## src/rtl/fpu_pkg.sv

```systemverilog
// rtl/fpu_pkg.sv - shared types and constants for the fdiv arbiter slice
package fpu_pkg;

    // FP word width carried on every datapath and queue port
    localparam int FW   = 32;

    // Number of requesters sharing the divider
    localparam int NREQ = 2;

    // Requester identifier carried alongside each in-flight op
    typedef logic req_id_t;

    // One stage of the tag pipe that shadows the divider latency
    typedef struct packed {
        logic    valid;
        req_id_t id;
    } tag_t;

    // Requester that holds priority when both are eligible
    function automatic req_id_t rr_pick(input logic elig0, input logic elig1,
                                        input req_id_t ptr);
        if (elig0 && elig1) begin
            return ptr;
        end
        if (elig1) begin
            return 1'b1;
        end
        return 1'b0;
    endfunction

endpackage

```

## src/rtl/fdiv_resq.sv

```systemverilog
// rtl/fdiv_resq.sv - per-requester result FIFO with combinational head
module fdiv_resq #(
    parameter int DEPTH = 4,
    parameter int W     = 32
) (
    input  logic         clk,
    input  logic         rstn,
    input  logic         push,
    input  logic [W-1:0] push_data,
    input  logic         pop,
    output logic         empty,
    output logic [W-1:0] head
);

    localparam int AW = $clog2(DEPTH);

    logic [W-1:0]  mem [DEPTH];
    logic [AW-1:0] wr_ptr;
    logic [AW-1:0] rd_ptr;
    logic [AW:0]   count;
    logic          pop_ok;

    // A pop on an empty queue is ignored so occupancy can never underflow
    assign pop_ok = pop && (count != '0);

    // Pointers wrap naturally because DEPTH is a power of two
    always_ff @(posedge clk or negedge rstn) begin
        if (!rstn) begin
            wr_ptr <= '0;
            rd_ptr <= '0;
            count  <= '0;
        end else begin
            if (push) begin
                wr_ptr <= wr_ptr + AW'(1);
            end
            if (pop_ok) begin
                rd_ptr <= rd_ptr + AW'(1);
            end
            case ({push, pop_ok})
                2'b10:   count <= count + (AW+1)'(1);
                2'b01:   count <= count - (AW+1)'(1);
                default: count <= count;
            endcase
        end
    end

    // Storage needs no reset: it is only visible through a non-empty head
    always_ff @(posedge clk) begin
        if (push) begin
            mem[wr_ptr] <= push_data;
        end
    end

    assign empty = (count == '0);
    assign head  = empty ? '0 : mem[rd_ptr];

endmodule

```

## src/rtl/fdiv_arb.sv

```systemverilog
// rtl/fdiv_arb.sv - round-robin arbiter sharing one pipelined fdiv between two requesters
module fdiv_arb
    import fpu_pkg::*;
#(
    parameter int LAT   = 2,
    parameter int DEPTH = 4
) (
    input  logic          clk,
    input  logic          rstn,

    input  logic          req0_valid,
    input  logic [FW-1:0] req0_x,
    input  logic [FW-1:0] req0_y,
    output logic          req0_ready,

    input  logic          req1_valid,
    input  logic [FW-1:0] req1_x,
    input  logic [FW-1:0] req1_y,
    output logic          req1_ready,

    output logic          res0_valid,
    output logic [FW-1:0] res0_data,
    input  logic          res0_ready,

    output logic          res1_valid,
    output logic [FW-1:0] res1_data,
    input  logic          res1_ready,

    output logic [FW-1:0] dv_x,
    output logic [FW-1:0] dv_y,
    input  logic [FW-1:0] dv_res,

    output logic          busy
);

    // Credit must be able to hold the value DEPTH itself
    localparam int CW = $clog2(DEPTH) + 1;

    logic [NREQ-1:0] req_valid;
    logic [NREQ-1:0] res_ready;
    logic [NREQ-1:0] elig;
    logic [NREQ-1:0] accept;
    logic [NREQ-1:0] push;
    logic [NREQ-1:0] pop;
    logic [NREQ-1:0] q_empty;
    logic [FW-1:0]   q_head [NREQ];
    logic [CW-1:0]   credit [NREQ];

    req_id_t         ptr;
    req_id_t         gnt_id;
    logic            gnt_any;
    tag_t            tag [LAT];
    logic            tag_busy;

    assign req_valid = {req1_valid, req0_valid};
    assign res_ready = {res1_ready, res0_ready};

    // A requester may issue only while its in-flight plus queued count leaves room
    always_comb begin
        for (int n = 0; n < NREQ; n++) begin
            elig[n] = req_valid[n] && (credit[n] < CW'(DEPTH));
        end
    end

    // Round-robin grant; held off entirely while reset is asserted
    always_comb begin
        gnt_any = 1'b0;
        gnt_id  = 1'b0;
        if (rstn && (elig != '0)) begin
            gnt_any = 1'b1;
            gnt_id  = rr_pick(elig[0], elig[1], ptr);
        end
    end

    assign accept[0]  = gnt_any && (gnt_id == 1'b0);
    assign accept[1]  = gnt_any && (gnt_id == 1'b1);
    assign req0_ready = accept[0];
    assign req1_ready = accept[1];

    // Operands go straight to the divider in the grant cycle
    always_comb begin
        dv_x = '0;
        dv_y = '0;
        if (accept[0]) begin
            dv_x = req0_x;
            dv_y = req0_y;
        end else if (accept[1]) begin
            dv_x = req1_x;
            dv_y = req1_y;
        end
    end

    // Priority moves to the requester that was not just served
    always_ff @(posedge clk or negedge rstn) begin
        if (!rstn) begin
            ptr <= 1'b0;
        end else if (gnt_any) begin
            ptr <= ~gnt_id;
        end
    end

    // Tag pipe tracks which requester owns the result emerging LAT cycles later
    always_ff @(posedge clk or negedge rstn) begin
        if (!rstn) begin
            for (int i = 0; i < LAT; i++) begin
                tag[i] <= '0;
            end
        end else begin
            tag[0].valid <= gnt_any;
            tag[0].id    <= gnt_id;
            for (int i = 1; i < LAT; i++) begin
                tag[i] <= tag[i-1];
            end
        end
    end

    // Route the emerging result to its owner's queue; credit guarantees room
    always_comb begin
        push    = '0;
        push[0] = tag[LAT-1].valid && (tag[LAT-1].id == 1'b0);
        push[1] = tag[LAT-1].valid && (tag[LAT-1].id == 1'b1);
    end

    // A consumer handshake only counts when there is something to take
    always_comb begin
        for (int n = 0; n < NREQ; n++) begin
            pop[n] = res_ready[n] && !q_empty[n];
        end
    end

    // Credit counts ops from accept until their result is popped
    always_ff @(posedge clk or negedge rstn) begin
        if (!rstn) begin
            for (int n = 0; n < NREQ; n++) begin
                credit[n] <= '0;
            end
        end else begin
            for (int n = 0; n < NREQ; n++) begin
                case ({accept[n], pop[n]})
                    2'b10:   credit[n] <= credit[n] + CW'(1);
                    2'b01:   credit[n] <= credit[n] - CW'(1);
                    default: credit[n] <= credit[n];
                endcase
            end
        end
    end

    fdiv_resq #(.DEPTH(DEPTH), .W(FW)) u_resq0 (
        .clk       (clk),
        .rstn      (rstn),
        .push      (push[0]),
        .push_data (dv_res),
        .pop       (pop[0]),
        .empty     (q_empty[0]),
        .head      (q_head[0])
    );

    fdiv_resq #(.DEPTH(DEPTH), .W(FW)) u_resq1 (
        .clk       (clk),
        .rstn      (rstn),
        .push      (push[1]),
        .push_data (dv_res),
        .pop       (pop[1]),
        .empty     (q_empty[1]),
        .head      (q_head[1])
    );

    assign res0_valid = !q_empty[0];
    assign res1_valid = !q_empty[1];
    assign res0_data  = q_head[0];
    assign res1_data  = q_head[1];

    // Any live tag means an op is still inside the divider
    always_comb begin
        tag_busy = 1'b0;
        for (int i = 0; i < LAT; i++) begin
            tag_busy = tag_busy | tag[i].valid;
        end
    end

    assign busy = tag_busy || !q_empty[0] || !q_empty[1];

endmodule
```

## config.mk

```make
export PLATFORM = asap7
export DESIGN_NAME = fdiv_arb
export DESIGN_NICKNAME = d
export VERILOG_FILES = /design/src/rtl/fpu_pkg.sv /design/src/rtl/fdiv_resq.sv /design/src/rtl/fdiv_arb.sv
export SDC_FILE = /design/constraint.sdc
export NUM_CORES = 1
export LEC_CHECK = 0
export ABC_AREA = 1
export BUFFER_PORTS_ARGS = -buffer_cell BUFx2_ASAP7_75t_R
export CORE_ASPECT_RATIO = 0.8
export CORE_MARGIN = 1
export CORE_UTILIZATION = 49
export CORNER = BC
export CTS_BUF_LIST = BUFx8_ASAP7_75t_R
export CTS_CLUSTER_DIAMETER = 15
export DETAILED_ROUTE_END_ITERATION = 16
export MAX_ROUTING_LAYER = M5
export PLACE_DENSITY = 0.73
export SLEW_MARGIN = 20
export SYNTH_ARGS = -nofsm -noshare
export SYNTH_HDL_FRONTEND = slang
export SYNTH_SLANG_ARGS = --single-unit
```

## constraint.sdc

```tcl
# times in ps, capacitances in fF
create_clock -name clk -period 420 [get_ports clk]
set_input_delay 21 -clock clk [delete_from_list [all_inputs] [get_ports clk]]
set_output_delay 21 -clock clk [all_outputs]
set_load 0.5 [all_outputs]
```

# After elaboration in Yosys (flattened, before gate mapping)
# Memory sizes are Yosys's and may differ from the RTL's.
# Index checks and enable logic that the tools add are counted.
# word_totals
register_bits	25
mem_bits_rw	256
in_bits	166
out_inout_bits	133
word_cells	90
n_memories	2
# memory_table
memory	words	word_bits	read_ports	rd_ports_with_merged_regs	wr	line	rtl
u_resq0.mem	4	32	1	0	1	fdiv_resq.sv:17	logic [W-1:0] mem [DEPTH];
u_resq1.mem	4	32	1	0	1	fdiv_resq.sv:17	
# classes
add_sub_neg	12
n_lt_le_gt_ge	2
n_eq_ne	8
muxes	25
bitwise_logic	3
n_reduce_logical	25
# ops
cell	n
32-bit 2-to-1 mux	6
3-bit case mux with 2 select lines	4
1-bit 2-to-1 mux	15
3-bit by 1-bit adder with 3-bit output, second input constant	4
1-bit logical AND	12
3-bit by 1-bit subtractor with 3-bit output, second input constant	4
2-bit nonzero test	5
2-bit by 1-bit adder with 2-bit output, second input constant	4
2-bit by 1-bit equality test with 1-bit output, second input constant	4
2-bit equality test, second input constant	4
3-bit logical NOT	2
3-bit less-than comparator, second input constant	2
3-bit nonzero test	2
1-bit logical NOT	2
1-bit logical OR	2
1-bit inverter	2
1-bit bitwise OR	1

# Logic depth before layout (Yosys ltp)
# Gate-level depths: netlist (run 1).
# logic_depth
ltp_word	14
depth_mapped	8
ltp_nobuf	8

# By module
# A second synthesis (run 1) with hierarchy kept.
# unflattened
cells_unflattened	1430
hier_area_um2	194.847
# modules_own_cells
mod	instances	cells_each	area_each_um2	seq_area_each_um2
fdiv_resq	2	638	87.844	39.978
fdiv_arb	1	154	19.158	4.170

# Worst setup path before layout (run 1)
# Ideal clock, no wire load.
# synth_path
path_kind	reg-to-reg
start	register u_resq1.count[1]
end	register credit[2] (netlist name)
t_arrival_ps	192.1
slack_ps	213.2
path_stages_with_launch	9
n_path_buf	0
path_cell_list	DFFASRHQNx1 NAND2x2 NOR2x2 NOR2x2 NAND2x1 FAx1 AO21x1 NAND2x1 XOR2x2
# synth_via
elab_chain_cells	5
# synth_lines
element	line	rtl
start, declared	fdiv_resq.sv:20	logic [AW:0] count;
start signal, assigned	fdiv_resq.sv:40	2'b10: count <= count + (AW+1)'(1);
start signal, assigned	fdiv_resq.sv:41	2'b01: count <= count - (AW+1)'(1);
start signal, assigned	fdiv_resq.sv:42	default: count <= count;
3-bit logical NOT (*)	fdiv_resq.sv:54	assign empty = (count == '0);
1-bit logical NOT (*)	fdiv_arb.sv:127	pop[n] = res_ready[n] && !q_empty[n];
1-bit logical AND (*)	fdiv_arb.sv:127	
2-bit by 1-bit equality test with 1-bit output or 2-bit equality test (tied branches)	fdiv_arb.sv:139	case ({accept[n], pop[n]})
3-bit case mux with 2 select lines or 2-bit nonzero test (tied branches)	n/a	
end signal, assigned by index	fdiv_arb.sv:140	2'b10: credit[n] <= credit[n] + CW'(1);
end signal, assigned by index	fdiv_arb.sv:141	2'b01: credit[n] <= credit[n] - CW'(1);
end signal, assigned by index	fdiv_arb.sv:142	default: credit[n] <= credit[n];
end, declared	fdiv_arb.sv:47	logic [CW-1:0] credit [NREQ];
# Mark *: on every way between the ends. The rest lies on a longest branch, timed or not.
# A chain may end at the register's enable or synchronous reset.

# Final worst setup path (run 1)
# layout_path
start	register u_resq1.rd_ptr[0]
end	output port res1_data[11]
# layout_via
elab_chain_cells	2
# layout_lines
element	line	rtl
start, declared	fdiv_resq.sv:19	logic [AW-1:0] rd_ptr;
start signal, assigned	fdiv_resq.sv:37	rd_ptr <= rd_ptr + AW'(1);
memory 4 x 32 bit	n/a	
32-bit 2-to-1 mux	fdiv_resq.sv:55	assign head = empty ? '0 : mem[rd_ptr];
end, declared	fdiv_arb.sv:26	output logic [FW-1:0] res1_data,
# No other way between the ends.

==> results, run 1 <==
- Port buffering added 298 buffers.
- Setup repair after global routing left no endpoint under its margin.
- The largest buffer count on any clock path is 3.
- The number of diodes is 0.
- The number of max-capacitance violations reported is 0.
- Summed over all nets, the switching power comes to 1.95 mW.
- The clock insertion delay at the later pin of the skew report is around 65 ps.
- STA puts the critical path data arrival time at between 300 and 400 ps.
- The detailed-placement wirelength estimate is 3140 um.
- The routed wire length is between 4000 and 5000 um.
- The global-route congestion overflow total is 0.
- The TritonCTS clock tree is built.
- The via count normalized by instance count is 7.81.
- The overall die area is 474 sq um.
- The utilization after layout is 0.580.
- Static timing analysis puts the maximum clock frequency at 2840 MHz.
- The floorplan has 65 rows.
- The share of total power dissipated in the clock network is 0.133.
- The worst setup path is captured at an output pin.
- Of the total power, registers draw 0.389.
- The boundary pin count is around 300.
- Setup slack on the worst reg-to-reg path comes out at between 100 and 150 ps.
- At the pin with the least slew margin, the transition time is approximately 250 ps.
- Buffers inserted during clock tree synthesis total 31.
- For this design, the CTS-stage hold fixing added 73 buffers.
- The post-synthesis area per instance is about 0.13 sq um.
- At the end of routability-driven placement, the weighted congestion stood at roughly 0.76.
- The flip-flop and latch count after synthesis is 281.
- After clock tree synthesis, the clock-pin slew on the worst setup and hold paths is between 10 and 15 ps.
- The post-CTS setup buffer count is 0.
- The analysis attributes to cell leakage a power of ~130 nW.
- The worst setup path is launched from a flop.
- The share of the Yosys chip area taken by registers is 0.439.
- The core region is approximately 390 sq um.
- The maximum fanout along the worst path is 34.
- The endpoint identified for the worst register-to-register timing path is u_resq0.mem[1][3].
- The max-slew violation count is 0.
- The required time of the critical path is between 300 and 400 ps.
- The fraction of power spent switching nets is 0.334.
- After routing, the total negative slack on setup checks comes to 0 ps.
- The routed wirelength normalized by instance count is between 2 and 2.5 um.
- The via count of the routed design is between 10000 and 15000.
- The floorplan step set the die height to a little under 20 um.
- The worst pin sits at a relative slew slack of 0.216.
- The number of optimization iterations in the first detailed-route pass is 4.
- The number of cells on the worst reg-to-reg path is 6.
- Following the worst setup path forward leads to its endpoint at res1_data[11].
- The H-tree depth is 1.
- The initial cell density of the core is 0.495.
- The portion of total power attributed to combinational logic is 0.478.
- Synthesis produced a netlist whose cell count is roughly 1400.
- Counting every sink on the clock net gives between 200 and 300.
- The summed instance area of the synthesized netlist is roughly 190 sq um.
- The final number of hold-violating endpoints was 0.
- The total routing resource utilization after global routing is 0.152.
- Of the cells placed in the final design, the portion with a size suffix greater than 1 is 0.412.
- The power per standard cell area is between 20000 and 30000 nW/um^2.
- The class of the tightest hold or removal check is in2reg.
- Counting distinct cell types in the post-synthesis netlist gives 26.
- The most critical setup path has its startpoint at u_resq1.rd_ptr[0].
- The total power is approximately 5.8 mW.
- The final antenna-violating net count is 0.
- The flow ran to the end, and the final reports show no timing, DRC or antenna violations.
- The internal portion of the total power is 3.89 mW.
- The number of global-route vias before repair is 13400.
- The root buffer selected by CTS is BUFx8_ASAP7_75t_R.
- After synthesis, the share of flip-flops with an asynchronous set or reset is 0.0890.
- The signed area change from the synthesized netlist to the final layout is 17.1%.
- The layout filler cell count is around 2000.
- The final-stage net count is 1920.
- The worst register-to-register path begins at tag[1].
- After the first detailed-routing iteration, the DRC count stood at about 320.
- The worst voltage drop across the vdd grid is about 8.7 mV.
- The x dimension of the die is between 20 and 25 um.
- Between clock sinks in the finished design, the worst skew comes to 4.22 ps.
- The smallest clock period supported by the final layout is computed as 352 ps.
- For this run, design rule violations remaining after detail routing come to 0.
- The critical path in this run is classified as reg2out.
- The tightest hold margin is 3.33 ps.
- The Yosys warning count is 1.
- The post-cts gate resize count is 0.
- Entering global routing, the biggest net connects between 60 and 70 pins.
- Dividing the final minimum period by the clock period gives 0.839.
- Setup violations remaining at the end of the flow were counted as 0.
- The first-pass GRT wire length is 7240 um.
- For this run, the leading register cell type out of synthesis is DFFHQNx1_ASAP7_75t_R.
## area by class of cell
cell class / instances / area, sq um / area share
Inverter: 31 / 1.41 / 0.00631
Tie cell: 25 / 1.09 / 0.00488
Sequential cell: 281 / 84.1 / 0.375
Timing Repair Buffer: 393 / 29.7 / 0.132
Tap cell: 130 / 3.79 / 0.0169
Clock buffer: 38 / 6.65 / 0.0296
Clock inverter: 17 / 0.846 / 0.00377
Multi-Input combinational cell: 990 / 96.7 / 0.431
## critical path, cell delays in order, from the launching register on
cell,delay [ps]
DFFASRHQNx1_ASAP7_75t_R,40
BUFx3_ASAP7_75t_R,37
INVx1_ASAP7_75t_R,90
AO21x1_ASAP7_75t_R,36
AO21x1_ASAP7_75t_R,18
AOI21x1_ASAP7_75t_R,9
BUFx2_ASAP7_75t_R,17
## power by group through the flow
stage / registers, mW / logic (mW) / clock network (mW)
floorplan: 2.25 / 2.25 / 0
global placement: 2.31 / 2.75 / 0
detailed placement: 2.30 / 2.77 / 0
CTS: 2.27 / 2.80 / 0.784
global route: 2.30 / 2.92 / 0.816
finish: 2.28 / 2.79 / 0.778
## worst min path at each step
stage | start | endpoint | slack [ps] | cells after the start
2_1_floorplan | rstn | credit[0] | 4 | 0
3_3_place_gp | tag[2] | tag[0] | 32 | 1
3_5_place_dp | tag[2] | tag[0] | 32 | 1
4_1_cts | dv_res[23] | u_resq0.mem[0][23] | 0.1 | 4
5_1_grt | dv_res[22] | u_resq0.mem[0][22] | 0.2 | 4
6_report | dv_res[20] | u_resq0.mem[2][20] | 3 | 4
## cell families (layout without fill, tap and decap cells)
logic type / count (synthesis) / in the layout / share of synthesized area
flip-flops: 281 / 281 / 0.439
other: 1 / 25 / 0.000228
adder cells (fa/ha/maj): 1 / 1 / 0.00107
AND/OR/NAND/NOR: 317 / 317 / 0.149
XOR/XNOR: 16 / 16 / 0.0134
buffers and inverters: 154 / 479 / 0.0561
AO/OA/AOI/OAI: 656 / 656 / 0.341
## per-layer routing
layer / global-route usage / wire, um / vias up
M3: 0.205 / 1970 / 1087
M4: 0.0375 / 549 / 333
M1: - / - / 5579
M5: 0.0359 / 319 / 0
M6: - / 0 / 0
M7: - / 0 / -
M2: 0.297 / 1900 / 7882
## layout by cell type, fill, tap and decap left out, types with 2 or more instances in the layout
cell type	count
INVx1_ASAP7_75t_R	39
OA21x2_ASAP7_75t_R	257
NAND2x1_ASAP7_75t_R	277
OR4x2_ASAP7_75t_R	6
OR2x2_ASAP7_75t_R	2
AO32x1_ASAP7_75t_R	64
OAI21x1_ASAP7_75t_R	5
INVx2_ASAP7_75t_R	8
BUFx3_ASAP7_75t_R	15
BUFx6f_ASAP7_75t_R	4
AOI21x1_ASAP7_75t_R	67
OR4x1_ASAP7_75t_R	2
NOR2x1_ASAP7_75t_R	14
BUFx2_ASAP7_75t_R	372
NAND2x2_ASAP7_75t_R	3
AO21x1_ASAP7_75t_R	260
DFFASRHQNx1_ASAP7_75t_R	25
BUFx8_ASAP7_75t_R	38
XOR2x2_ASAP7_75t_R	15
NAND3x1_ASAP7_75t_R	5
DFFHQNx1_ASAP7_75t_R	256
BUFx16f_ASAP7_75t_R	2
AND2x2_ASAP7_75t_R	4
TIEHIx1_ASAP7_75t_R	25
AOI22x1_ASAP7_75t_R	2
NOR2x2_ASAP7_75t_R	3
## flip-flops by register name, indices dropped and copies added, names as in the netlist
signal / cells
u_resq0.mem: 128
u_resq1.mem: 128
credit: 6
tag: 4
u_resq0.count: 3
u_resq1.count: 3
u_resq0.rd_ptr: 2
u_resq0.wr_ptr: 2
u_resq1.rd_ptr: 2
u_resq1.wr_ptr: 2
ptr: 1
## synthesized netlist by cell type, types with 5 or more instances
| library cell | count | area share |
|---|---|---|
| DFFASRHQNx1_ASAP7_75t_R | 25 | 0.049 |
| DFFHQNx1_ASAP7_75t_R | 256 | 0.39 |
| AO21x1_ASAP7_75t_R | 260 | 0.12 |
| AOI21x1_ASAP7_75t_R | 67 | 0.041 |
| AO32x1_ASAP7_75t_R | 64 | 0.039 |
| OA21x2_ASAP7_75t_R | 257 | 0.14 |
| OR4x1_ASAP7_75t_R | 8 | 0.0043 |
| INVx1_ASAP7_75t_R | 29 | 0.0066 |
| BUFx3_ASAP7_75t_R | 27 | 0.012 |
| NAND3x1_ASAP7_75t_R | 5 | 0.0042 |
| NAND2x1_ASAP7_75t_R | 277 | 0.13 |
| NOR2x1_ASAP7_75t_R | 14 | 0.0064 |
| XOR2x2_ASAP7_75t_R | 15 | 0.013 |
| BUFx2_ASAP7_75t_R | 96 | 0.037 |
| OAI21x1_ASAP7_75t_R | 5 | 0.0030 |
## metrics by stage
stage | area (sq um) | cells | worst slack [ps]
final | 224 | 1905 | 67.8
after global routing | 224 | 1905 | 58.0
after CTS | 224 | 1902 | 70.1
after detailed placement | 211 | 1774 | 142
after global placement | 211 | 1774 | 145
after floorplan | 193 | 1450 | 213
(Power assumes the default switching activity.)
==> inputs of run 2 (changes only) <==
Settings changed: ABC_AREA 1 to 0, PLACE_DENSITY 0.73 to 0.76.
Clock period 420 ps to 300 ps, I/O delays scaled along.
==> run 2 against run 1 <==
Compared with the run above: clock skew decreased by 0.47 ps; flip-flop and latch count unchanged; cell count grew 9.6%; combinational power increased by 28%; critical endpoint is now dv_y[19]; highest routed layer unchanged.
==> results, run 2 <==
- The flow ran to the end, and the final reports show no timing, DRC or antenna violations.
- The via count of the routed design came to 15400 (+3.5%).
- The post-synthesis area per instance is 0.128 sq um (-4.5%).
- The global-route congestion overflow total is 0 (unchanged).
- The total routing resource utilization after global routing came to 0.152 (-0.000218).
- The async set-reset flop share out of synthesis came to 0.0890 (unchanged).
- The layout filler cell count is 2015 (+0.60%).
- The final-stage net count is 2102 (+9.5%).
- The worst voltage drop across the vdd grid came to 7.63 mV (-12%).
- The data arrival time at the worst-slack endpoint was 279 ps (-53 ps).
- The number of buffers inserted during clock tree synthesis is 30 (-3.2%).
- The maximum number of pins on one net before global-route repair is 68 (+3.0%).
- TritonCTS built the clock tree.
- The internal power component came to 5.16 mW (+32%).
- Among all flip-flop cells after synthesis, the most frequent one is DFFHQNx1_ASAP7_75t_R.
- The fraction of power spent switching nets came to 0.327 (-0.00722).
- The register share of total power is 0.393 (+0.004).
- The leakage dissipation is 145 nW (+11%).
- The type of destination of the critical path is an output pin.
- The final setup violation count is 0 (unchanged).
- The H-tree depth is 1 (unchanged).
- The DRC violation count after routing is 0 (unchanged).
- The final sum of negative setup slack is 0 ps (unchanged).
- Setup repair after global routing left no endpoint under its margin.
- Subtracting the final worst setup slack from the clock period gives between 200 and 300 ps.
- The die height was 19.9 um (+1.0%).
- Ranked by total cell area, the synthesized netlist is headed by DFFHQNx1_ASAP7_75t_R 38%, NOR2x1_ASAP7_75t_R 11%, AO21x1_ASAP7_75t_R 11%.
- The power per standard cell area is 32800 nW/um^2 (+26%).
- The tightest min-delay check is of the in2reg type.
- The number of buffers inserted by port buffering came to 298 (unchanged).
- The relative slew slack came to 0.447 (+0.231).
- Counting instances in the post-synthesis netlist gives the leading cell types as 257 x NOR2x1_ASAP7_75t_R, 256 x AO21x1_ASAP7_75t_R, 256 x DFFHQNx1_ASAP7_75t_R.
- The library cells used most frequently in the layout, excluding fill and tap cells, are 436 x BUFx2_ASAP7_75t_R, 257 x NOR2x1_ASAP7_75t_R, 256 x AO21x1_ASAP7_75t_R, 256 x DFFHQNx1_ASAP7_75t_R, 158 x INVx1_ASAP7_75t_R.
- The clock insertion delay at the later pin of the skew report came to 65 ps (about the same).
- The summed instance area of the synthesized netlist is 196 sq um (+2.3%).
- The number of global-route vias before repair is 13600 (+1.5%).
- The share of the synthesized area in the top cell type is 0.381 (-0.00876).
- The ratio of cells with drive above 1 in the final layout came to 0.389 (-0.0232).
- The clock transition at the registers of the reported paths came to 13 ps (about the same).
- In this run the clock root is driven by a BUFx8_ASAP7_75t_R.
- The via count normalized by instance count is 7.37 (-5.6%).
- The post-CTS setup buffer count came to 0 (unchanged).
- The required time of the critical path is 285 ps (-114 ps).
- The reported net switching power came to 2.50 mW (+28%).
- The max-slew violation count came to 0 (unchanged).
- The x dimension of the die is 24.4 um (+1.0%).
- The cell area after placement is 216 sq um (+2.6%).
- The synthesized instance count is 1528 (+7.2%).
- The flip-flop and latch count after synthesis came to 281 (unchanged).
- The first-pass GRT wire length was 7230 um (-0.11%).
- The M2 layer wirelength in the final routing came to 1900 um (+0.26%).
- The category of the critical setup timing path is reg2out.
- The cell row count is 65 (unchanged).
- The routability-driven placement congestion ratio was 0.863 (+14%).
- The largest buffer count on any clock path is 3 (unchanged).
- The Yosys warning count is 1 (unchanged).
- The final number of hold-violating endpoints came to 0 (unchanged).
- The routed wirelength normalized by instance count is 2.30 um (-7.4%).
- The worst setup skew after layout was 3.74 ps (-0.473 ps).
- The final antenna-violating net count is 0 (unchanged).
- The portion of total power attributed to combinational logic is 0.466 (-0.012).
- Yosys instantiated no cell more often than NOR2x1_ASAP7_75t_R.
- Of the available clock period, the critical path in the final layout requires 0.979.
- The initial cell density of the core is 0.501 (+0.00525).
- The maximum fanout along the worst path is 65 (+91%).
- The detailed-placement wirelength estimate is 3340 um (+6.3%).
- The transition at the pin with the smallest max-transition slack is 177 ps (-74.0 ps).
- Timing would allow up to about 3400 MHz.
- The number of diodes is 0 (unchanged).
- The type of origin of the critical path is a flop.
- The overall die area is 484 sq um (+2.1%).
- The core area came to 391 sq um (+1.2%).
- The number of optimization iterations in the first detailed-route pass is 4 (unchanged).
- The number of DRC markers after the initial detailed-route iteration is 450 (+40%).
- The cell accounting for the most synthesized area is DFFHQNx1_ASAP7_75t_R.
- The signed area change from the synthesized netlist to the final layout is 19.3%.
- The proportion of synthesized chip area in sequential cells is 0.429 (-0.00987).
- The share of power burned in the clock network is 0.141 (+0.008).
- The unique cell type count in the Yosys netlist is 36 (+38%).
- In the final layout, the registers with the most flip-flops are u_resq0.mem x128, u_resq1.mem x128, credit x6.
- The finished layout cell area is 234 sq um (+4.2%).
- The boundary pin count is 299 (unchanged).
- The M3 layer wire length in the routed design is 1950 um (-1.3%).
- The M4 routed wirelength is 723 um (+32%).
- The number of max-capacitance violations reported was 0 (unchanged).
- The clock sink total is 281 (unchanged).
- The routed wire length was 4810 um (+1.5%).
- The most common cell after layout, fill and taps aside is BUFx2_ASAP7_75t_R.
==> run 2: cell count changes after synthesis, sizes merged, moves of 14 or more <==
cell   delta
INV     +118
OA211   +130
XNOR2    +14
NOR2    +241
AOI21    -66
OA21    -186
NAND2   -148
==> run 2: logic make-up after synthesis <==
| logic type | share of synthesized area |
|---|---|
| buffers and inverters | 0.0880 |
| XOR/XNOR | 0.0181 |
| flip-flops | 0.429 |
| adder cells (fa/ha/maj) | 0.00104 |
| AO/OA/AOI/OAI | 0.274 |
| AND/OR/NAND/NOR | 0.189 |
| other | 0.000223 |
==> run 2: worst max-delay path, stage by stage (launching register included) <==
cell and delay (ps):
DFFASRHQNx1_ASAP7_75t_R 55, AND3x4_ASAP7_75t_R 27, OAI21x1_ASAP7_75t_R 16, INVx1_ASAP7_75t_R 10, BUFx3_ASAP7_75t_R 45, AO32x1_ASAP7_75t_R 36
BUFx2_ASAP7_75t_R 15
==> run 2: path summary, 6_finish.rpt <==
check,start,end,slack (ps),depth (start not counted)
worst max-delay path,credit[5],dv_y[19],6,6
worst min-delay path,res0_ready,credit[5],3,5
worst max register to register,tag[0],u_resq1.mem[1][24],51,5
worst min register to register,tag[2],tag[0],31,1
max in group asynchronous,rstn,u_resq1.wr_ptr[0],249,6
min in group asynchronous,rstn,tag[2],4,5
==> run 2: power groups by stage <==
| stage | Sequential [mW] | Combinational, mW | Clock, mW |
|---|---|---|---|
| after floorplan | 2.98 | 2.79 | 0 |
| after global placement | 3.05 | 3.45 | 0 |
| after detailed placement | 3.05 | 3.47 | 0 |
| after CTS | 3.01 | 3.57 | 1.08 |
| after global routing | 3.04 | 3.74 | 1.13 |
| final | 3.01 | 3.57 | 1.08 |
==> run 2: timing repair <==
item	CTS	global route
hold endpoints to repair	292	0
hold buffers	138	0
resized for setup	0	0
==> run 2: final cells by class <==
type / instances / area (sq um) / share of cell area
Sequential cell: 281 / 84.1 / 0.360
Tap cell: 130 / 3.79 / 0.0162
Timing Repair Buffer: 476 / 36.2 / 0.155
Multi-Input combinational cell: 972 / 94.6 / 0.405
Clock inverter: 18 / 0.948 / 0.00405
Clock buffer: 37 / 6.47 / 0.0277
Tie cell: 25 / 1.09 / 0.00468
Inverter: 149 / 6.55 / 0.0280
==> run 2: through the flow <==
stage	hold WS (ps)	total power, mW	worst slack, ps	utilization	std cells
after floorplan	-1.90	5.78	96.2	-	1552
after global placement	21.2	6.49	78.0	0.553	1895
after detailed placement	21.2	6.53	75.6	0.553	1895
after CTS	1.48	7.66	10.3	0.597	2088
after global routing	2.24	7.91	0.502	0.597	2088
final	3.07	7.66	6.37	0.597	2088
==> run 2: metal layers <==
metal,GRT usage,share of wire,vias up
M3,0.196,0.40,1171
M4,0.0448,0.15,288
M2,0.303,0.40,7983
M5,0.0329,0.049,0
M1,-,-,5954
M6,-,0,0
M7,-,0,-
